--- src/rtl/clk_mon_pkg.sv ---
// Shared definitions for the divided-clock monitor.
// Holds the measurement FSM state encoding, the default divider
// constants (divide-by-28, 50% duty) and the error counter width.
package clk_mon_pkg;

  typedef enum logic [1:0] {
    SYNC = 2'd0,
    HIGH = 2'd1,
    LOW  = 2'd2
  } mon_state_t;

  localparam int EXP_HALF_DEF = 14;
  localparam int LOCK_N_DEF   = 4;
  localparam int ERR_CNT_W    = 8;

endpackage

--- src/rtl/clk_div_monitor_phase_check.sv ---
// Combinational tolerance compare for one measured phase.
// Ports:
//   i_cnt  : measured phase length in clk_in cycles
//   o_pass : high when |i_cnt - EXP_HALF| <= TOL
module phase_check #(
  parameter int CNT_W    = 5,
  parameter int EXP_HALF = 14,
  parameter int TOL      = 0
) (
  input  logic [CNT_W-1:0] i_cnt,
  output logic             o_pass
);

  localparam logic signed [CNT_W:0] EXP_S = (CNT_W+1)'(EXP_HALF);

  logic signed [CNT_W:0] w_diff;
  logic signed [CNT_W:0] w_abs;

  // The extra bit keeps the difference representable when the count is
  // shorter than expected, so the magnitude can be taken safely.
  always_comb begin
    w_diff = $signed({1'b0, i_cnt}) - EXP_S;
    w_abs  = w_diff[CNT_W] ? -w_diff : w_diff;
    o_pass = (int'(w_abs) <= TOL);
  end

endmodule

--- src/rtl/clk_div_monitor.sv ---
// Monitor for a divided clock generated in the clk_in domain.
// Measures every high and low phase of div_in in clk_in cycles, checks
// each against EXP_HALF +/- TOL, and reports lock and error status.
// Ports:
//   clk_in   : system clock, all logic on its rising edge
//   rst      : synchronous active-high reset
//   div_in   : divided clock under test (same clock domain)
//   locked   : high after LOCK_N consecutive good phase checks
//   err      : one-cycle pulse per failed check (mismatch or timeout)
//   high_len : last measured high-phase length
//   low_len  : last measured low-phase length
//   err_cnt  : failed-check count, saturating at 255
module clk_div_monitor
  import clk_mon_pkg::*;
#(
  parameter int EXP_HALF = EXP_HALF_DEF,
  parameter int TOL      = 0,
  parameter int LOCK_N   = LOCK_N_DEF,
  parameter int CNT_W    = $clog2(2*EXP_HALF+1)
) (
  input  logic                 clk_in,
  input  logic                 rst,
  input  logic                 div_in,
  output logic                 locked,
  output logic                 err,
  output logic [CNT_W-1:0]     high_len,
  output logic [CNT_W-1:0]     low_len,
  output logic [ERR_CNT_W-1:0] err_cnt
);

  localparam int GOOD_W = $clog2(LOCK_N+1);
  localparam logic [CNT_W-1:0]     CNT_ONE   = CNT_W'(1);
  localparam logic [CNT_W-1:0]     MAX_CNT   = CNT_W'(2*EXP_HALF);
  localparam logic [GOOD_W-1:0]    GOOD_ONE  = GOOD_W'(1);
  localparam logic [GOOD_W-1:0]    LOCK_V    = GOOD_W'(LOCK_N);
  localparam logic [GOOD_W-1:0]    LOCK_PRE  = GOOD_W'(LOCK_N-1);
  localparam logic [ERR_CNT_W-1:0] ERR_ONE   = ERR_CNT_W'(1);
  localparam logic [ERR_CNT_W-1:0] ERR_MAX   = '1;

  mon_state_t             r_state;
  logic                   r_divQ;
  logic                   r_primed;
  logic [CNT_W-1:0]       r_cnt;
  logic [GOOD_W-1:0]      r_goodCnt;
  logic                   r_locked;
  logic                   r_err;
  logic [CNT_W-1:0]       r_highLen;
  logic [CNT_W-1:0]       r_lowLen;
  logic [ERR_CNT_W-1:0]   r_errCnt;

  mon_state_t             w_nextState;
  logic [CNT_W-1:0]       w_nextCnt;
  logic                   w_rise;
  logic                   w_fall;
  logic                   w_pass;
  logic                   w_check;
  logic                   w_timeout;
  logic                   w_writeHigh;
  logic                   w_writeLow;

  // r_divQ is cleared by reset, so the first sample afterwards would look
  // like an edge whenever div_in happens to be high. r_primed masks edges
  // until r_divQ holds a real sample, which discards the interrupted phase.
  assign w_rise = r_primed &  div_in & ~r_divQ;
  assign w_fall = r_primed & ~div_in &  r_divQ;

  // One comparator serves both branches: whichever phase just ended is
  // the value sitting in r_cnt.
  phase_check #(
    .CNT_W    (CNT_W),
    .EXP_HALF (EXP_HALF),
    .TOL      (TOL)
  ) u_phaseCheck (
    .i_cnt  (r_cnt),
    .o_pass (w_pass)
  );

  // Next-state logic. An edge always wins over the timeout, and a timeout
  // abandons the measurement and waits for a fresh rising edge.
  always_comb begin
    w_nextState = r_state;
    w_nextCnt   = r_cnt;
    w_check     = 1'b0;
    w_timeout   = 1'b0;
    w_writeHigh = 1'b0;
    w_writeLow  = 1'b0;
    case (r_state)
      SYNC: begin
        w_nextCnt = '0;
        if (w_rise) begin
          w_nextState = HIGH;
          w_nextCnt   = CNT_ONE;
        end
      end
      HIGH: begin
        if (w_fall) begin
          w_check     = 1'b1;
          w_writeHigh = 1'b1;
          w_nextState = LOW;
          w_nextCnt   = CNT_ONE;
        end else if (r_cnt == MAX_CNT) begin
          w_timeout   = 1'b1;
          w_nextState = SYNC;
          w_nextCnt   = '0;
        end else begin
          w_nextCnt = r_cnt + CNT_ONE;
        end
      end
      LOW: begin
        if (w_rise) begin
          w_check     = 1'b1;
          w_writeLow  = 1'b1;
          w_nextState = HIGH;
          w_nextCnt   = CNT_ONE;
        end else if (r_cnt == MAX_CNT) begin
          w_timeout   = 1'b1;
          w_nextState = SYNC;
          w_nextCnt   = '0;
        end else begin
          w_nextCnt = r_cnt + CNT_ONE;
        end
      end
      default: begin
        w_nextState = SYNC;
        w_nextCnt   = '0;
      end
    endcase
  end

  // State, counters and registered status outputs. Lock is granted on the
  // check that brings the good count to LOCK_N; any failure drops it.
  always_ff @(posedge clk_in) begin
    if (rst) begin
      r_state   <= SYNC;
      r_divQ    <= 1'b0;
      r_primed  <= 1'b0;
      r_cnt     <= '0;
      r_goodCnt <= '0;
      r_locked  <= 1'b0;
      r_err     <= 1'b0;
      r_highLen <= '0;
      r_lowLen  <= '0;
      r_errCnt  <= '0;
    end else begin
      r_state  <= w_nextState;
      r_divQ   <= div_in;
      r_primed <= 1'b1;
      r_cnt    <= w_nextCnt;
      r_err    <= 1'b0;
      if (w_writeHigh) r_highLen <= r_cnt;
      if (w_writeLow)  r_lowLen  <= r_cnt;
      if (w_check && w_pass) begin
        if (r_goodCnt != LOCK_V) r_goodCnt <= r_goodCnt + GOOD_ONE;
        if (r_goodCnt >= LOCK_PRE) r_locked <= 1'b1;
      end else if (w_check || w_timeout) begin
        r_err     <= 1'b1;
        r_locked  <= 1'b0;
        r_goodCnt <= '0;
        if (r_errCnt != ERR_MAX) r_errCnt <= r_errCnt + ERR_ONE;
      end
    end
  end

  assign locked   = r_locked;
  assign err      = r_err;
  assign high_len = r_highLen;
  assign low_len  = r_lowLen;
  assign err_cnt  = r_errCnt;

endmodule

--- config.mk ---
export PLATFORM = ihp-sg13g2
export DESIGN_NAME = clk_div_monitor
export DESIGN_NICKNAME = d
export VERILOG_FILES = /design/src/rtl/clk_mon_pkg.sv /design/src/rtl/clk_div_monitor_phase_check.sv /design/src/rtl/clk_div_monitor.sv
export SDC_FILE = /design/constraint.sdc
export NUM_CORES = 1
export LEC_CHECK = 0
export BUFFER_PORTS_ARGS = -buffer_cell sg13g2_buf_2
export CORE_ASPECT_RATIO = 1.1
export CORE_MARGIN = 20
export CORE_UTILIZATION = 55
export DETAILED_ROUTE_END_ITERATION = 10
export GPL_TIMING_DRIVEN = 0
export PLACE_DENSITY = 0.9
export SKIP_LAST_GASP = 1
export SLEW_MARGIN = 25
export SYNTH_ARGS = -nofsm -noshare
export SYNTH_HDL_FRONTEND = slang
export SYNTH_SLANG_ARGS = --single-unit
export TNS_END_PERCENT = 10
--- constraint.sdc ---
create_clock -name clk_in -period 1.2 [get_ports clk_in]
set_input_delay 0.24 -clock clk_in [delete_from_list [all_inputs] [get_ports clk_in]]
set_output_delay 0.24 -clock clk_in [all_outputs]
set_load 0.01 [all_outputs]
Word level (Yosys, flattened, before mapping) --
Cells that the tools add are included.
Word-level totals: register bits 32, input port bits 3, output and inout bits 20, word-level logic and storage cells 68
Cells by class: add/sub/neg operators 5, order comparisons 2, equality and inequality tests 8, muxes and demuxes 28, bitwise logic cells 7, reductions and logical operators 8
Operators with widths (number):
- $mux W5 | 3
- $pmux W5 S3 | 1
- $mux W1 | 13
- $mux W3 | 3
- $add A8 B1 Y8 const B | 1
- $mux W2 | 4
- $ne A8 B8 Y1 const B | 1
- $le A6 B1 Y1 const B | 1
- $mux W6 | 1
- $neg A6 Y6 | 1
- $pmux W2 S3 | 1
- $sub A5 B4 Y6 const B | 1
- $add A5 B1 Y5 const B | 1
- $eq A5 B5 Y1 const B | 1
- $and A1 B1 Y1 | 4
- $ne A2 B1 Y1 const B | 2
- $pmux W1 S2 | 2
- $reduce_and A2 Y1 | 2
- $add A3 B1 Y3 const B | 1
- $ge A3 B2 Y1 const B | 1
- $ne A3 B3 Y1 const B | 1
- $not A1 Y1 | 3
- $reduce_and A3 Y1 | 1
- $eq A2 B1 Y1 const B | 1
- other kinds (7) | 7

Logic depth before layout (Yosys ltp) --
word-level depth 8, gate-level depth with buffers 7

Modules after synthesis --
From an unflattened synthesis, not the netlist that was laid out.
Unflattened totals: cell total of the unflattened synthesis 187, area total of the unflattened synthesis 3127.8 µm²
Modules (own cells, without submodules):
- clk_div_monitor | instances 1, cells an instance 185, area an instance 3102.4 µm², seq. area each 1567.6 µm²
- phase_check | instances 1, cells an instance 2, area an instance 25.4 µm², seq. area each 0.0 µm²

Worst setup path after synthesis --
OpenSTA, ideal clock, no wires.
kind register to register, start point reg r_state[0], end point reg r_errCnt[3] (netlist: err_cnt[3]), arrival 1.008 ns, data required time 1.078 ns, slack 0.070 ns, stages on the path, launching flop included 7, cells stage by stage dfrbpq_1 nor2b_2 a22oi_1 or4_1 buf_4 a21oi_1 mux2_1
Between the ends: cells in the longest elaborated chain, start to end 5
Ends and longest elaborated chain:
- start, declared | RTL line clk_div_monitor.sv:40 | mon_state_t r_state;
- start signal, assigned | RTL line clk_div_monitor.sv:145 | r_state <= w_nextState;
- $eq A2 B2 Y1 / $eq A2 B1 Y1 (equally long branches) | RTL line clk_div_monitor.sv:87 | case (r_state)
- $pmux W1 S2 | RTL line clk_div_monitor.sv:87
- $logic_and A1 B1 Y1 | RTL line clk_div_monitor.sv:152 | if (w_check && w_pass) begin
- $not A1 Y1 (no source line)
- $reduce_and A3 Y1 (no source line) (*)
- end signal, assigned | RTL line clk_div_monitor.sv:159 | if (r_errCnt != ERR_MAX) r_errCnt <= r_errCnt + ERR_ONE;
- end, declared | RTL line clk_div_monitor.sv:49 | logic [ERR_CNT_W-1:0] r_errCnt;
Mark *: on every way between the ends. The rest lies on a longest branch, timed or not. A chain may end at the register's enable or synchronous reset.

Worst setup path after layout --
start point reg r_cnt[0], end point reg r_errCnt[4] (netlist: err_cnt[4])
Between the ends: cells in the longest elaborated chain, start to end 7
Ends and longest elaborated chain:
- start, declared | RTL line clk_div_monitor.sv:43 | logic [CNT_W-1:0] r_cnt;
- start signal, assigned | RTL line clk_div_monitor.sv:148 | r_cnt <= w_nextCnt;
- $sub A5 B4 Y6 | RTL line clk_div_monitor_phase_check.sv:22 | w_diff = $signed({1'b0, i_cnt}) - EXP_S;
- $neg A6 Y6 | RTL line clk_div_monitor_phase_check.sv:23 | w_abs = w_diff[CNT_W] ? -w_diff : w_diff;
- $mux W6 | RTL line clk_div_monitor_phase_check.sv:23
- $le A6 B1 Y1 | RTL line clk_div_monitor_phase_check.sv:24 | o_pass = (int'(w_abs) <= TOL);
- $logic_and A1 B1 Y1 | RTL line clk_div_monitor.sv:152
- $not A1 Y1 (no source line)
- $reduce_and A3 Y1 (no source line) (*)
Marked as above.

==> impl_metrics.json <==
{
  "status": "finished with violations",
  "violations": "setup timing",
  "p_per_area_nw_per_um2": 525,
  "grtUsageTotal_pct": 6.08,
  "arrival_ns": 1.31,
  "avgSynthCellArea_um2": 17.5,
  "use_metal2_pct": 17.2,
  "finalInstanceArea_um2": 4000,
  "swShare_pct": 14.7,
  "fillers": 239,
  "holdWs_ns": 0.237,
  "synth_cells": 181,
  "path_clk_slew_ns": 0.04,
  "coreArea_um2": 5440,
  "grt_util_metal3_pct": 8.33,
  "min_path_type": "input port to register",
  "reg2reg_from": "r_cnt[0]$_SDFF_PP0_",
  "maxCapViolations": 0,
  "grt_pass1_vias": 1455,
  "slew_headroom_pct": 90.6,
  "post_dp_cell_area_um2": 3620,
  "numClockSinks": 32,
  "rsz0062_at_grt": "yes",
  "p_sw_mw": 0.309,
  "timing.rr.end": "err_cnt[4]$_SDFFE_PP0P_",
  "grt_first_pass_wirelength_um": 8830,
  "cts_tree": "built",
  "dr_wl_metal4_um": 197,
  "place_hpwl_um": 3960,
  "antenna_found_initial": 0,
  "start_util_pct": 58.1,
  "remaining_drc_errors": 0,
  "drt_wl_total_um": 5580,
  "route.metal3.wl_um": 2160,
  "grt_start_max_net_pins": 9,
  "synth_seq_cells": 32,
  "p_leak_nw": 114,
  "finalCriticalPeriod_ns": 1.21,
  "pre_cts_ws_ns": -0.182,
  "wire_per_inst_um": 20.6,
  "layout.nets": 276,
  "fmax_ghz": 0.830,
  "yosys_warnings": 1,
  "num_rows": 20,
  "overflow": 0,
  "crit_type": "register to register",
  "drtAntennaViolNets": 0,
  "die_w_um": 112,
  "yosysSeqAreaShare_pct": 49.6,
  "cts-htree-levels": 3,
  "setup_viol": 1,
  "drt_first_iter_violations": 50,
  "clk_latency_ns": 0.22,
  "synth_cell_types": 31,
  "netlist_area_um2": 3160,
  "globalplace.congestion": 0.491,
  "p_total_mw": 2.10,
  "die_h_um": 120,
  "clock_skew_ns": 0.00444,
  "worst_pin_slew_ns": 0.235,
  "crit_required_ns": 1.30,
  "hold_end": "r_divQ$_SDFF_PP0_",
  "p_comb_share_pct": 5.7,
  "drt_pass1_iterations": 4,
  "ios": 23,
  "cp_max_fo": 8,
  "min_period_over_period_pct": 100,
  "hp-start": "div_in",
  "busiest_layer": "Metal2",
  "n_tap_cell": 0,
  "power.share.sequential_pct": 70.0,
  "syn_to_final_growth_pct": 26.6,
  "min_path_cells": 3,
  "antennaDiodeCount": 0,
  "use_metal4_pct": 0,
  "num_vias": 1481,
  "clockPowerShare_pct": 24.2,
  "postCtsHoldBufs": 0,
  "wl_metal2_um": 3220,
  "clock_path_buffers": 2,
  "hold_viol_final": 0,
  "drv_fanout": 0,
  "ir_worst_vdd_v": 0.00359,
  "drive_gt1_share_pct": 22.9,
  "numCtsBuffers": 9,
  "startpoint_type": "register",
  "p_int_mw": 1.79,
  "drv_slew": 0,
  "reg2reg_slack_ns": -0.005,
  "layout_setup_ws_ns": -0.00521,
  "die_area_um2": 13400,
  "vias_per_cell": 5.46,
  "portBuffers": 22,
  "critPathCaptureType": "register",
  "clockRootBuffer": "buf_4",
  "r2r_cells": 8
}
==> power groups by stage <==
stage / clock network, mW / logic, mW / registers (mW)
after global placement: 0 / 0.0923 / 1.48
after floorplan: 0 / 0.0751 / 1.48
after detailed placement: 0 / 0.0981 / 1.48
after global routing: 0.566 / 0.132 / 1.47
after CTS: 0.527 / 0.106 / 1.47
final: 0.509 / 0.120 / 1.47
==> how the worst max path moves through the flow <==
stage                                    to  slack [ns]  depth (start not counted)               startpoint
detailed placement  err_cnt[6]$_SDFFE_PP0P_       -0.18                          8                   div_in
global placement    err_cnt[2]$_SDFFE_PP0P_       -0.09                          7                   div_in
finish              err_cnt[4]$_SDFFE_PP0P_      -0.005                          8      r_cnt[0]$_SDFF_PP0_
global route        err_cnt[6]$_SDFFE_PP0P_       -0.06                          7      r_cnt[4]$_SDFF_PP0_
CTS                 err_cnt[3]$_SDFFE_PP0P_       -0.02                          8      r_cnt[0]$_SDFF_PP0_
floorplan           err_cnt[3]$_SDFFE_PP0P_        0.07                          6  r_state[0]$_SDFFE_PP0P_
==> layer usage <==
metal | vias to the layer above | share of wire [%]
Metal1 | 798 | -
Metal2 | 646 | 58
Metal3 | 37 | 39
Metal4 | 0 | 3.5
Metal5 | - | 0
==> registers in the layout (all words and copies together) (netlist names), 2 cells and up <==
name / count
err_cnt: 8
r_cnt: 5
high_len: 5
r_goodCnt: 3
low_len: 5
r_state: 2
==> layout by cell type (no fill, tap or decap), types with 4 or more instances in the layout <==
cell type | Yosys | routed
a21oi_1 | 14 | 12
a21o_1 | 7 | 7
nand2_1 | 8 | 8
nand2b_1 | 8 | 5
and2_1 | 11 | 11
buf_2 | 1 | 27
nor3_1 | 6 | 5
buf_8 | 2 | 4
inv_1 | 10 | 10
nor2b_2 | 3 | 4
nor2b_1 | 5 | 4
nor2_1 | 12 | 12
nand3b_1 | 4 | 4
a221oi_1 | 4 | 4
or3_1 | 5 | 4
buf_1 | 3 | 26
nand3_1 | 8 | 8
buf_4 | 4 | 12
dfrbpq_1 | 32 | 27
dfrbpq_2 | 0 | 5
tiehi | 1 | 32
mux2_1 | 15 | 15
==> what timing repair did <==
| action | 4_1_cts | 5_1_grt |
|---|---|---|
| setup buffers | 15 | 11 |
| gates resized for setup | 7 | 16 |
| cloned | 0 | 0 |
| setup endpoints to repair | 12 | 19 |
| pin swaps | 7 | 9 |
==> through the flow <==
stage / TNS [ns] / cells / utilization [%]
finish: -0.00521 / 271 / 73.5
global route: -0.341 / 271 / 73.5
CTS: -0.0486 / 263 / 71.4
detailed placement: -1.25 / 239 / 66.5
global placement: -0.477 / 234 / 65.9
floorplan: 0 / 212 / -
==> cells in the mapped netlist, drive strengths merged <==
master / number / area share (%)
or3: 5 / 2.0
nand4: 1 / 0.34
tiehi: 1 / 0.23
or2: 3 / 0.86
mux2: 15 / 8.6
nor2b: 8 / 2.6
a21o: 7 / 2.8
nand3: 8 / 2.3
a221oi: 4 / 1.8
xor2: 2 / 0.92
a22oi: 3 / 1.0
nand2: 9 / 2.2
or4: 2 / 0.98
nand3b: 4 / 1.6
a21oi: 14 / 4.0
nor3: 7 / 2.2
inv: 10 / 1.7
dfrbpq: 32 / 50
and2: 11 / 3.2
nor4: 2 / 0.69
buf: 10 / 4.3
nand2b: 8 / 2.3
o21ai: 3 / 0.86
nor2: 12 / 2.8
==> worst max-delay path, stage by stage (launching register included) <==
cell	delay, ns
dfrbpq_2	0.20
buf_8	0.09
nand2b_2	0.11
buf_2	0.08
nor3_2	0.12
or4_1	0.14
buf_8	0.08
a21o_1	0.10
mux2_1	0.15
==> layout make-up <==
type	instances	area [um^2]	share of cell area, %
inverter	10	54.4	1.36
multi-input combinational	128	1440	35.9
timing repair buffer	52	450	11.2
tie	32	232	5.80
clock buffer	9	131	3.27
buffer	8	122	3.04
sequential	32	1580	39.4
==> cells by family after synthesis <==
kind of cell,count (synthesis),share of synthesized area [%]
AO/OA/AOI/OAI,31,10.6
other,1,0.230
multiplexers,15,8.61
buffers and inverters,20,6.03
flip-flops,32,49.6
XOR/XNOR,2,0.919
AND/OR/NAND/NOR,80,24.1
No activity file was read; power rests on OpenSTA's default activity.
